===== src/rtl/fetch_pkg.sv =====
// Shared fetch-stage types and constants.
// Imported by the PC register and the fetch unit top.
package fetch_pkg;

    typedef enum logic [1:0] {
        S_REQ   = 2'd0,
        S_WAIT  = 2'd1,
        S_DROP  = 2'd2,
        S_VALID = 2'd3
    } fetch_state_t;

    localparam logic [31:0] NOP_INSTR        = 32'h0000_0013;
    localparam logic [31:0] RESET_PC_DEFAULT = 32'h0000_0000;
    localparam logic [31:0] PC_STEP          = 32'd4;

    function automatic logic [31:0] align_word(input logic [31:0] a);
        return {a[31:2], 2'b00};
    endfunction

endpackage


===== src/rtl/fetch_pc_reg.sv =====
// Program counter with hold / +4 / redirect next-PC selection.
// Redirect targets are forced to word alignment.
module fetch_pc_reg
    import fetch_pkg::*;
#(
    parameter logic [31:0] RESET_PC = RESET_PC_DEFAULT
) (
    input  logic        clk,
    input  logic        reset,
    input  logic        redirect,
    input  logic        advance,
    input  logic [31:0] target,
    output logic [31:0] pc
);

    logic [31:0] pc_next;

    always_comb begin
        pc_next = pc;
        if (redirect)
            pc_next = align_word(target);
        else if (advance)
            pc_next = pc + PC_STEP;
    end

    always_ff @(posedge clk or negedge reset) begin
        if (!reset)
            pc <= RESET_PC;
        else
            pc <= pc_next;
    end

endmodule


===== src/rtl/instr_fetch_unit.sv =====
// Fetch stage: one outstanding imem request, stale-response drop after redirect,
// and a held instruction buffer presented to the IF->ID register.
module instr_fetch_unit
    import fetch_pkg::*;
#(
    parameter logic [31:0] RESET_PC  = fetch_pkg::RESET_PC_DEFAULT,
    parameter logic [31:0] NOP_INSTR = fetch_pkg::NOP_INSTR
) (
    input  logic        clk,
    input  logic        reset,
    input  logic        StallF,
    input  logic        PCSrcE,
    input  logic [31:0] PCTargetE,
    output logic        imem_req_valid,
    output logic [31:0] imem_req_addr,
    input  logic        imem_req_ready,
    input  logic        imem_rsp_valid,
    input  logic [31:0] imem_rsp_data,
    output logic [31:0] InstrF,
    output logic [31:0] PCF,
    output logic [31:0] PCPlus4F,
    output logic        FetchValidF,
    output logic        FetchBusyF
);

    fetch_state_t state;
    logic [31:0]  instr_q;
    logic [31:0]  pc;
    logic         advance;

    // PC only steps when the held instruction is released downstream
    assign advance = (state == S_VALID) && !PCSrcE && !StallF;

    fetch_pc_reg #(
        .RESET_PC(RESET_PC)
    ) u_pc (
        .clk     (clk),
        .reset   (reset),
        .redirect(PCSrcE),
        .advance (advance),
        .target  (PCTargetE),
        .pc      (pc)
    );

    always_ff @(posedge clk or negedge reset) begin
        if (!reset) begin
            state   <= S_REQ;
            instr_q <= NOP_INSTR;
        end else begin
            unique case (state)
                S_REQ: begin
                    if (PCSrcE)
                        state <= imem_req_ready ? S_DROP : S_REQ;
                    else if (imem_req_ready)
                        state <= S_WAIT;
                end
                S_WAIT: begin
                    if (PCSrcE) begin
                        state <= imem_rsp_valid ? S_REQ : S_DROP;
                    end else if (imem_rsp_valid) begin
                        instr_q <= imem_rsp_data;
                        state   <= S_VALID;
                    end
                end
                S_DROP: begin
                    if (imem_rsp_valid)
                        state <= S_REQ;
                end
                S_VALID: begin
                    if (PCSrcE || !StallF)
                        state <= S_REQ;
                end
                default: state <= S_REQ;
            endcase
        end
    end

    assign imem_req_valid = (state == S_REQ);
    assign imem_req_addr  = pc;
    assign FetchValidF    = (state == S_VALID);
    assign FetchBusyF     = ~FetchValidF;
    assign InstrF         = FetchValidF ? instr_q : NOP_INSTR;
    assign PCF            = pc;
    assign PCPlus4F       = pc + PC_STEP;

endmodule


===== config.mk =====
export PLATFORM = ihp-sg13g2
export DESIGN_NAME = instr_fetch_unit
export DESIGN_NICKNAME = d
export VERILOG_FILES = /design/src/rtl/fetch_pkg.sv /design/src/rtl/fetch_pc_reg.sv /design/src/rtl/instr_fetch_unit.sv
export SDC_FILE = /design/constraint.sdc
export NUM_CORES = 1
export LEC_CHECK = 0
export ABC_AREA = 0
export BUFFER_PORTS_ARGS = -buffer_cell sg13g2_buf_1
export CAP_MARGIN = 10
export CORE_ASPECT_RATIO = 0.6
export CORE_MARGIN = 22
export CORE_UTILIZATION = 50
export DETAILED_ROUTE_END_ITERATION = 10
export MAX_ROUTING_LAYER = Metal4
export PLACE_DENSITY = 0.92
export SYNTH_ARGS = -nofsm -noshare
export SYNTH_HDL_FRONTEND = slang
export SYNTH_SLANG_ARGS = --single-unit

===== constraint.sdc =====
create_clock -name clk -period 1.45 [get_ports clk]
set_input_delay 0.145 -clock clk [delete_from_list [all_inputs] [get_ports clk]]
set_output_delay 0.145 -clock clk [all_outputs]
set_load 0.01 [all_outputs]

==> results of run 1 <==
-- area by class of cell --
cell class	count	area [sq um]
Clock buffer	17	749.3
Fill cell	624	4066
Inverter	19	105.2
Multi-Input combinational cell	345	3727
Sequential cell	64	3157
Tie cell	6	43.55
Timing Repair Buffer	306	2478
-- synth_stat cells --
| cell type | n |
|---|---|
| nand3b_1 | 1 |
| a22oi_1 | 10 |
| dfrbpq_1 | 64 |
| mux2_1 | 31 |
| xnor2_1 | 33 |
| a21o_1 | 7 |
| a21oi_1 | 5 |
| o21ai_1 | 24 |
| and2_1 | 30 |
| nor2_1 | 42 |
| nor4_1 | 10 |
| nand2b_1 | 7 |
| inv_1 | 19 |
| tielo | 1 |
| buf_2 | 5 |
| and4_1 | 2 |
| buf_4 | 1 |
| nand4_1 | 22 |
| buf_1 | 75 |
| or4_1 | 4 |
| xor2_1 | 4 |
| nor3_1 | 17 |
| a221oi_1 | 4 |
| and3_1 | 4 |
| nand3_1 | 42 |
| nor2b_1 | 6 |
| nor4_2 | 1 |
| nand2_1 | 37 |
| or3_1 | 2 |
-- power by group --
part	total, mW	switching, mW	internal, mW
Sequential	3.35	0.256	3.09
Clock	2.29	0.646	1.65
Combinational	1.28	0.686	0.596
Total	6.92	1.59	5.33
-- per-stage QoR --
stage               hold slack, ps  util (%)  area [sq um]
floorplan                    217.1         -          7550
global placement             277.2     62.50          8954
detailed placement           288.3     62.50          8954
CTS                          3.664     71.02         10180
global route                 15.47     71.62         10260
finish                       15.83     71.62         10260
-- registers in the layout, indices dropped and copies added (netlist names) --
signal and count:
state 2, u_pc.pc 30, instr_q 32
-- what timing repair did --
action	in CTS	in global routing
setup buffers	27	7
endpoints found under the setup margin	39	40
gates resized for setup	60	20
hold buffers	2	0
pin swaps	19	11
gates cloned	0	0
hold endpoints to repair	2	0
-- layout by cell type (no fill, tap or decap), drive strengths merged --
cell | netlist | final
nor2 | 42 | 42
xnor2 | 33 | 33
nor3 | 17 | 17
buf | 81 | 321
nand2b | 7 | 7
and3 | 4 | 4
tielo | 1 | 6
a21oi | 5 | 5
o21ai | 24 | 24
dlygate4sd3 | 0 | 2
nand3b | 1 | 1
and2 | 30 | 30
or4 | 4 | 4
mux2 | 31 | 31
nand2 | 37 | 37
nand3 | 42 | 42
dfrbpq | 64 | 64
and4 | 2 | 2
or3 | 2 | 2
a22oi | 10 | 10
xor2 | 4 | 4
a221oi | 4 | 4
a21o | 7 | 7
inv | 19 | 19
nor4 | 11 | 11
nor2b | 6 | 6
nand4 | 22 | 22
-- kinds of logic after synthesis --
logic type             after synthesis
AND/OR/NAND/NOR                    227
buffers and inverters              100
flip-flops                          64
AO/OA/AOI/OAI                       50
XOR/XNOR                            37
multiplexers                        31
other                                1
-- metal layers --
metal,share of wire (%),track usage [%]
Metal2,52,28.47
Metal5,0,-
Metal4,5.5,0.3961
Metal3,42,16.66
-- worst paths after layout --
path / endpoint / cells past startpoint
max in group asynchronous: instr_q[16]$_DFFE_PN0P_ / 3
min reg2reg: instr_q[1]$_DFFE_PN1P_ / 2
max reg2reg: u_pc.pc[13]$_DFFE_PN0P_ / 8
min: instr_q[0]$_DFFE_PN1P_ / 2
min in group asynchronous: instr_q[8]$_DFFE_PN0P_ / 1
max: PCPlus4F[26] / 8
==> results.sh, run 1 <==
export IMPL_htree_levels=4
export IMPL_status="complete, but fails checks"
export IMPL_r2r_start="u_pc.pc[5]$_DFFE_PN0P_"
export IMPL_vias=4706
export IMPL_yosysSeqAreaShare_pct=41.73
export IMPL_firstDrtPassIters=5
export IMPL_cp_required_ps=1310
export IMPL_worst_setup_path_start_kind="flip-flop"
export IMPL_cp_cell_sequence="nand4_1 > buf_4 > nor4_2 > buf_2 > buf_8 > nand4_1 > xnor2_1 > buf_2"
export IMPL_tightest_slew_ps=272.9
export IMPL_drv_fanout=1
export IMPL_rsz0062_at_grt="yes"
export IMPL_max_slew_margin_pct=89.12
export IMPL_routed_wl_um=23830
export IMPL_clk_latency_ps=290
export IMPL_syn_area_sq_um=7513
export IMPL_yosysTopAreaCell="dfrbpq_1"
export IMPL_grt_pass1_vias=4693
export IMPL_wl_metal3_um=10040
export IMPL_rows=24
export IMPL_route_detailed_drc=0
export IMPL_p_leak_nw=339.2
export IMPL_worstPathMaxFanout=3
export IMPL_crit_path_top_delay_cell="dfrbpq_2"
export IMPL_wl_metal4_um=1300
export IMPL_reg2reg_slack_ps=100
export IMPL_fin_skew_ps=6.639
export IMPL_cp_data_arrival_time_ps=1480
export IMPL_fin_nets=829
export IMPL_syn_inst=510
export IMPL_syn_avg_cell_area_sq_um=14.73
export IMPL_critPathKind="flip-flop to primary output"
export IMPL_synth_mux_area_fraction_pct=7.486
export IMPL_dr_first_iter_drc_count=388
export IMPL_final_max_slew_viol_count=0
export IMPL_synthTopCellsByArea="dfrbpq_1, mux2_1, buf_1"
export IMPL_synth_top_cell_area_share_pct=41.73
export IMPL_crit_start="u_pc.pc[5]$_DFFE_PN0P_"
export IMPL_gp_congestion=0.7884
export IMPL_areaGrowthSynthToFinish_pct=36.56
export IMPL_final_instance_count_excl_fill=757
export IMPL_grt_overflow=0
export IMPL_viasPerCell=6.217
export IMPL_cap_violations=0
export IMPL_avgRoutedWirePerCell_um=31.48
export IMPL_min_path_type="input port to flip-flop"
export IMPL_fin_crit_sh_pct=111.9
export IMPL_synth_simple_gate_area_share_pct=27.22
export IMPL_hold_violations=0
export IMPL_grt_pass1_wl_um=35340
export IMPL_wl_metal2_um=12490
export IMPL_nWellTaps=0
export IMPL_grt_util_all_layers_pct=15.32
export IMPL_core_sq_um=14330
export IMPL_synth_compound_area_share_pct=6.902
export IMPL_dieArea_sq_um=28100
export IMPL_io_pins=201
export IMPL_fmax_mhz=616.1
export IMPL_cellPowerDensity_nw_per_um2=674.6
export IMPL_initial_core_util_pct=52.44
export IMPL_violations="max-fanout violations, negative setup slack"
export IMPL_finalSetupTns_ps=-2234
export IMPL_numCtsBuffers=17
export IMPL_fp_dieW_um=202.3
export IMPL_diodes=0
export IMPL_yosys_warnings=1
export IMPL_layout_min_cycle_time_ps=1623
export IMPL_path_buf_inv=4
export IMPL_ir_worst_vdd_uv=7785
export IMPL_path_clk_slew_ps=30
export IMPL_place_ws_ps=-4.989
export IMPL_synthDistinctLibCells=29
export IMPL_synthXorXnorAreaFrac_pct=7.148
export IMPL_synth_comb_area_leader="simple AND/OR/NAND/NOR gates"
export IMPL_cts_root_buf="buf_8"
export IMPL_dp_cells=706
export IMPL_antenna_found_initial=0
export IMPL_slowest_delay_ps=200
export IMPL_drive_gt1_share_pct=12.42
export IMPL_die_h_um=139.0
export IMPL_total_power_mw=6.922
export IMPL_portBuffers=192
export IMPL_grt_max_degree=17
export IMPL_cts_max_path_buffers=2
export IMPL_setup_violations=22
export IMPL_cts_tree="built"
export IMPL_hpwl_um=17950
export IMPL_hold_path_startpoint="imem_rsp_data[0]"
export IMPL_crit_path_end_kind="primary output"
export IMPL_path_delay_family="buffers and inverters"
export IMPL_final_antenna_net_count=0
export IMPL_ys_ff_latch=64
export IMPL_clock_sinks=64
export IMPL_fin_ws_ps=-173.2
(Power assumes the default switching activity.)
==> run 2, diff against run 1 <==
- TNS_END_PERCENT: default -> 1
==> results.sh, run 2 (synthesized netlist as in run 1, its figures left out) <==
export IMPL_rsz0062_at_grt="yes"
export IMPL_fin_crit_sh_pct=112.5
export IMPL_dpl_cell_area_sq_um=8954
export IMPL_hold_violations=0
export IMPL_worstPathMaxFanout=3
export IMPL_die_h_um=139.0
export IMPL_final_max_slew_viol_count=0
export IMPL_violations="max-fanout violations, negative setup slack"
export IMPL_grt_overflow=0
export IMPL_io_pins=201
export IMPL_mostFrequentLayoutCells="buf_1, dfrbpq_1, nand3_1"
export IMPL_nWellTaps=0
export IMPL_setup_violations=21
export IMPL_worst_setup_path_start_kind="flip-flop"
export IMPL_r2r_end="u_pc.pc[20]$_DFFE_PN0P_"
export IMPL_p_leak_nw=351.3
export IMPL_cts_tree="built"
export IMPL_crit_start="u_pc.pc[5]$_DFFE_PN0P_"
export IMPL_ir_worst_vdd_uv=7561
export IMPL_post_route_util_pct=69.55
export IMPL_grt_util_all_layers_pct=15.09
export IMPL_cp_data_arrival_time_ps=1490
export IMPL_fmax_mhz=613.2
export IMPL_cts_max_path_buffers=2
export IMPL_top_register="instr_q"
export IMPL_drv_fanout=1
export IMPL_antenna_found_initial=0
export IMPL_hpwl_um=17950
export IMPL_clk_latency_ps=290
export IMPL_areaGrowthSynthToFinish_pct=32.62
export IMPL_fin_skew_ps=6.427
export IMPL_drive_gt1_share_pct=9.673
export IMPL_cts_root_buf="buf_8"
export IMPL_grt_pass1_wl_um=34770
export IMPL_reg2reg_slack_ps=110
export IMPL_dr_first_iter_drc_count=464
export IMPL_cellPowerDensity_nw_per_um2=691.7
export IMPL_rows=24
export IMPL_layout_min_cycle_time_ps=1631
export IMPL_r2r_cells=8
export IMPL_portBuffers=192
export IMPL_r2r_start="u_pc.pc[5]$_DFFE_PN0P_"
export IMPL_dieArea_sq_um=28100
export IMPL_critPathKind="flip-flop to primary output"
export IMPL_fin_area_sq_um=9965
export IMPL_htree_levels=4
export IMPL_cp_endpoint="PCPlus4F[26]"
export IMPL_diodes=0
export IMPL_routed_wl_um=23210
export IMPL_cp_required_ps=1310
export IMPL_firstDrtPassIters=5
export IMPL_tightest_slew_ps=286.6
export IMPL_route_detailed_drc=0
export IMPL_grt_max_degree=17
export IMPL_hold_ws_ps=15.44
export IMPL_fp_dieW_um=202.3
export IMPL_fin_ws_ps=-180.7
export IMPL_vias=4676
export IMPL_final_antenna_net_count=0
export IMPL_crit_path_end_kind="primary output"
export IMPL_avgRoutedWirePerCell_um=31.61
export IMPL_cap_violations=0
export IMPL_numCtsBuffers=17
export IMPL_gp_congestion=0.7884
export IMPL_largest_reg_flops=32
export IMPL_grt_pass1_vias=4591
export IMPL_layout_commonest_cell="buf_1"
export IMPL_core_sq_um=14330
export IMPL_hold_path_startpoint="imem_rsp_data[0]"
export IMPL_max_slew_margin_pct=88.57
export IMPL_status="complete, but fails checks"
export IMPL_path_clk_slew_ps=30
export IMPL_fin_nets=806
export IMPL_viasPerCell=6.371
export IMPL_min_path_type="input port to flip-flop"
export IMPL_largestRegisters="instr_q: 32 flops, u_pc.pc: 30 flops, state: 2 flops"
export IMPL_clock_sinks=64
export IMPL_initial_core_util_pct=52.44
## run 2: changes by cell type in the layout (fill, tap and decap cells not counted), moves of 3 or more
cell | previous run | this run
buf_1 | 255 | 246
buf_2 | 37 | 27
buf_8 | 7 | 4
dfrbpq_1 | 52 | 58
dfrbpq_2 | 12 | 6
## run 2: stage by stage
| stage | worst slack (ps) | setup TNS, ps | total power [mW] | std cells |
|---|---|---|---|---|
| after detailed placement | -4.989 | -4.989 | 4.520 | 706 |
| after floorplan | 117.7 | 0 | 4.001 | 515 |
| after global routing | -256.9 | -4142 | 7.117 | 734 |
| final | -180.7 | -2207 | 6.893 | 734 |
| after global placement | 67.40 | 0 | 4.432 | 706 |
| after CTS | -145.9 | -1487 | 6.884 | 733 |
## run 2: per-layer routing
| layer | global-route usage (%) | up-vias | routed length, um |
|---|---|---|---|
| Metal1 | - | 2202 | - |
| Metal2 | 28.08 | 2199 | 12040 |
| Metal3 | 16.35 | 275 | 9874 |
| Metal4 | 0.4595 | 0 | 1295 |
| Metal5 | - | - | 0 |
## run 2: area by class of cell
class / instances / area [sq um]
repair buffers: 283 / 2206
clock buffers: 17 / 749.3
tie cells: 6 / 43.55
inverters: 19 / 105.2
fillers: 645 / 4362
flip-flops and latches: 64 / 3146
multi-input cells: 345 / 3714
## run 2: worst min-delay path by stage
stage                             end  slack [ps]  cells after the start
3_5_place_dp   instr_q[1]$_DFFE_PN1P_         290                      2
6_report       instr_q[0]$_DFFE_PN1P_          20                      2
5_1_grt        instr_q[0]$_DFFE_PN1P_          20                      2
4_1_cts        instr_q[0]$_DFFE_PN1P_           4                      2
2_1_floorplan  instr_q[0]$_DFFE_PN1P_         220                      1
3_3_place_gp   instr_q[4]$_DFFE_PN1P_         280                      2
## run 2: critical path, cell delays in order (launching register included)
cell      delay [ps]
dfrbpq_2         190
nand4_1          140
buf_4            120
nor4_2           110
buf_2            160
buf_8             90
nand4_1          140
xnor2_1          130
buf_2            100
## run 2: what timing repair did
item / 4_1_cts / 5_1_grt
pin swaps: 8 / 3
endpoints found under the setup margin: 39 / 40
endpoints found under the hold margin: 2 / 0
resized for setup: 34 / 13
hold buffers: 2 / 0
setup buffers: 8 / 1
## run 2: report_power, final
group	total [mW]	switching, mW	internal (mW)
Sequential	3.35	0.259	3.09
Clock	2.29	0.647	1.65
Combinational	1.25	0.675	0.578
==> run 3, diff against run 2 <==
- CORE_UTILIZATION: 50 -> 39
- PLACE_DENSITY: 0.92 -> 0.76
==> results.sh, run 3 (synthesized netlist as in run 1, its figures left out) <==
export IMPL_final_instance_count_excl_fill=749
export IMPL_dp_cells=717
export IMPL_antenna_found_initial=0
export IMPL_cts_max_path_buffers=2
export IMPL_layout_commonest_cell="buf_1"
export IMPL_clk_latency_ps=290
export IMPL_die_h_um=151.5
export IMPL_hold_ws_ps=24.82
export IMPL_min_path_cells=3
export IMPL_tightest_slew_ps=302.9
export IMPL_slowest_delay_ps=190
export IMPL_fin_skew_ps=3.738
export IMPL_grt_util_all_layers_pct=11.96
export IMPL_vias=4479
export IMPL_hold_violations=0
export IMPL_crit_path_end_kind="primary output"
export IMPL_cp_data_arrival_time_ps=1440
export IMPL_core_sq_um=18950
export IMPL_numCtsBuffers=17
export IMPL_critPathKind="flip-flop to primary output"
export IMPL_path_clk_slew_ps=30
export IMPL_cts_tree="built"
export IMPL_worst_setup_path_start_kind="flip-flop"
export IMPL_fin_ws_ps=-135.6
export IMPL_r2r_cells=9
export IMPL_htree_levels=4
export IMPL_final_antenna_net_count=0
export IMPL_fp_dieW_um=223.2
export IMPL_drv_fanout=1
export IMPL_p_leak_nw=612.1
export IMPL_layout_min_cycle_time_ps=1586
export IMPL_setup_violations=21
export IMPL_top_register="instr_q"
export IMPL_grt_pass1_wl_um=33620
export IMPL_crit_path_top_delay_cell="dfrbpq_2"
export IMPL_viasPerCell=5.980
export IMPL_grt_overflow=0
export IMPL_clock_sinks=64
export IMPL_status="complete, but fails checks"
export IMPL_cp_cell_sequence="nand4_1 > buf_4 > nor4_2 > buf_2 > buf_8 > nand4_1 > xnor2_1 > buf_2"
export IMPL_fin_crit_sh_pct=109.4
export IMPL_drive_gt1_share_pct=8.812
export IMPL_max_slew_margin_pct=87.92
export IMPL_initial_core_util_pct=39.65
export IMPL_largest_reg_flops=32
export IMPL_nWellTaps=0
export IMPL_final_max_slew_viol_count=0
export IMPL_ir_worst_vdd_uv=8965
export IMPL_min_path_type="input port to flip-flop"
export IMPL_dieArea_sq_um=33820
export IMPL_fmax_mhz=630.7
export IMPL_cp_required_ps=1310
export IMPL_cts_root_buf="buf_8"
export IMPL_grt_pass1_vias=4589
export IMPL_routed_wl_um=21920
export IMPL_dr_first_iter_drc_count=333
export IMPL_violations="max-fanout violations, negative setup slack"
export IMPL_grt_max_degree=17
export IMPL_gp_congestion=0.6843
export IMPL_route_detailed_drc=0
export IMPL_mostFrequentLayoutCells="buf_1, dfrbpq_1, nand3_1"
export IMPL_largestRegisters="instr_q: 32 flops, u_pc.pc: 30 flops, state: 2 flops"
export IMPL_areaGrowthSynthToFinish_pct=34.22
export IMPL_cellPowerDensity_nw_per_um2=676.1
export IMPL_avgRoutedWirePerCell_um=29.27
export IMPL_cap_violations=0
export IMPL_rsz0062_at_grt="yes"
export IMPL_rows=28
export IMPL_hpwl_um=18180
export IMPL_finalSetupTns_ps=-1568
export IMPL_io_pins=201
export IMPL_portBuffers=192
export IMPL_diodes=0
export IMPL_worstPathMaxFanout=6
export IMPL_firstDrtPassIters=4
export IMPL_fin_nets=821
run 3: changes by cell type in the layout (fill, tap and decap cells not counted), moves of 2 or more:
cell	delta
nor2_2	+3
buf_2	-3
buf_1	+17
dlygate4sd3_1	+2
dfrbpq_1	+3
nor2_1	-3
dfrbpq_2	-3
buf_4	-2
run 3: critical path: cells and delay by family, from the launching register on:
family,cells,cell delay [ps]
simple gates,3,360
buf+inv,4,460
flops,1,190
xor+xnor,1,130
run 3: worst paths after layout:
| kind | startpoint | to | slack, ps |
|---|---|---|---|
| max | u_pc.pc[3]$_DFFE_PN0P_ | PCPlus4F[21] | -140 |
| min | PCTargetE[6] | u_pc.pc[6]$_DFFE_PN0P_ | 20 |
| max reg2reg | u_pc.pc[3]$_DFFE_PN0P_ | u_pc.pc[20]$_DFFE_PN0P_ | 90 |
| min reg2reg | instr_q[4]$_DFFE_PN1P_ | instr_q[4]$_DFFE_PN1P_ | 310 |
| max in group asynchronous | reset | instr_q[2]$_DFFE_PN0P_ | 830 |
| min in group asynchronous | reset | u_pc.pc[3]$_DFFE_PN0P_ | 220 |
run 3: layer usage:
metal	vias up	global-route usage, %	wire, um
Metal3	181	13.22	9530
Metal2	2071	22.12	11520
Metal5	-	-	0
Metal4	0	0.2188	870
Metal1	2227	-	-
run 3: repair_timing:
action | CTS | global route
endpoints found under the hold margin | 4 | 0
hold buffers | 4 | 0
pin swaps | 14 | 8
setup endpoints to repair | 25 | 53
gates resized for setup | 33 | 9
setup buffers | 8 | 3
run 3: area by class of cell:
type                    count  area [sq um]
fillers                  1097          8865
inverters                  19         105.2
repair buffers            298          2330
clock buffers              17         749.3
flip-flops and latches     64          3141
tie cells                   6         43.55
multi-input cells         345          3716
run 3: power breakdown:
part	total (mW)	internal (mW)	switching, mW
Clock	2.27	1.65	0.627
Combinational	1.24	0.587	0.650
Sequential	3.31	3.08	0.224
Total	6.82	5.32	1.50
run 3: through the flow:
stage	util, %	instance area (sq um)	setup WS [ps]	total power [mW]
finish	53.22	10080	-135.6	6.818
global route	53.22	10080	-211.8	7.100
CTS	52.89	10020	-146.7	6.849
detailed placement	47.71	9041	-11.83	4.520
global placement	47.71	9041	57.81	4.454
floorplan	-	7550	117.7	4.001
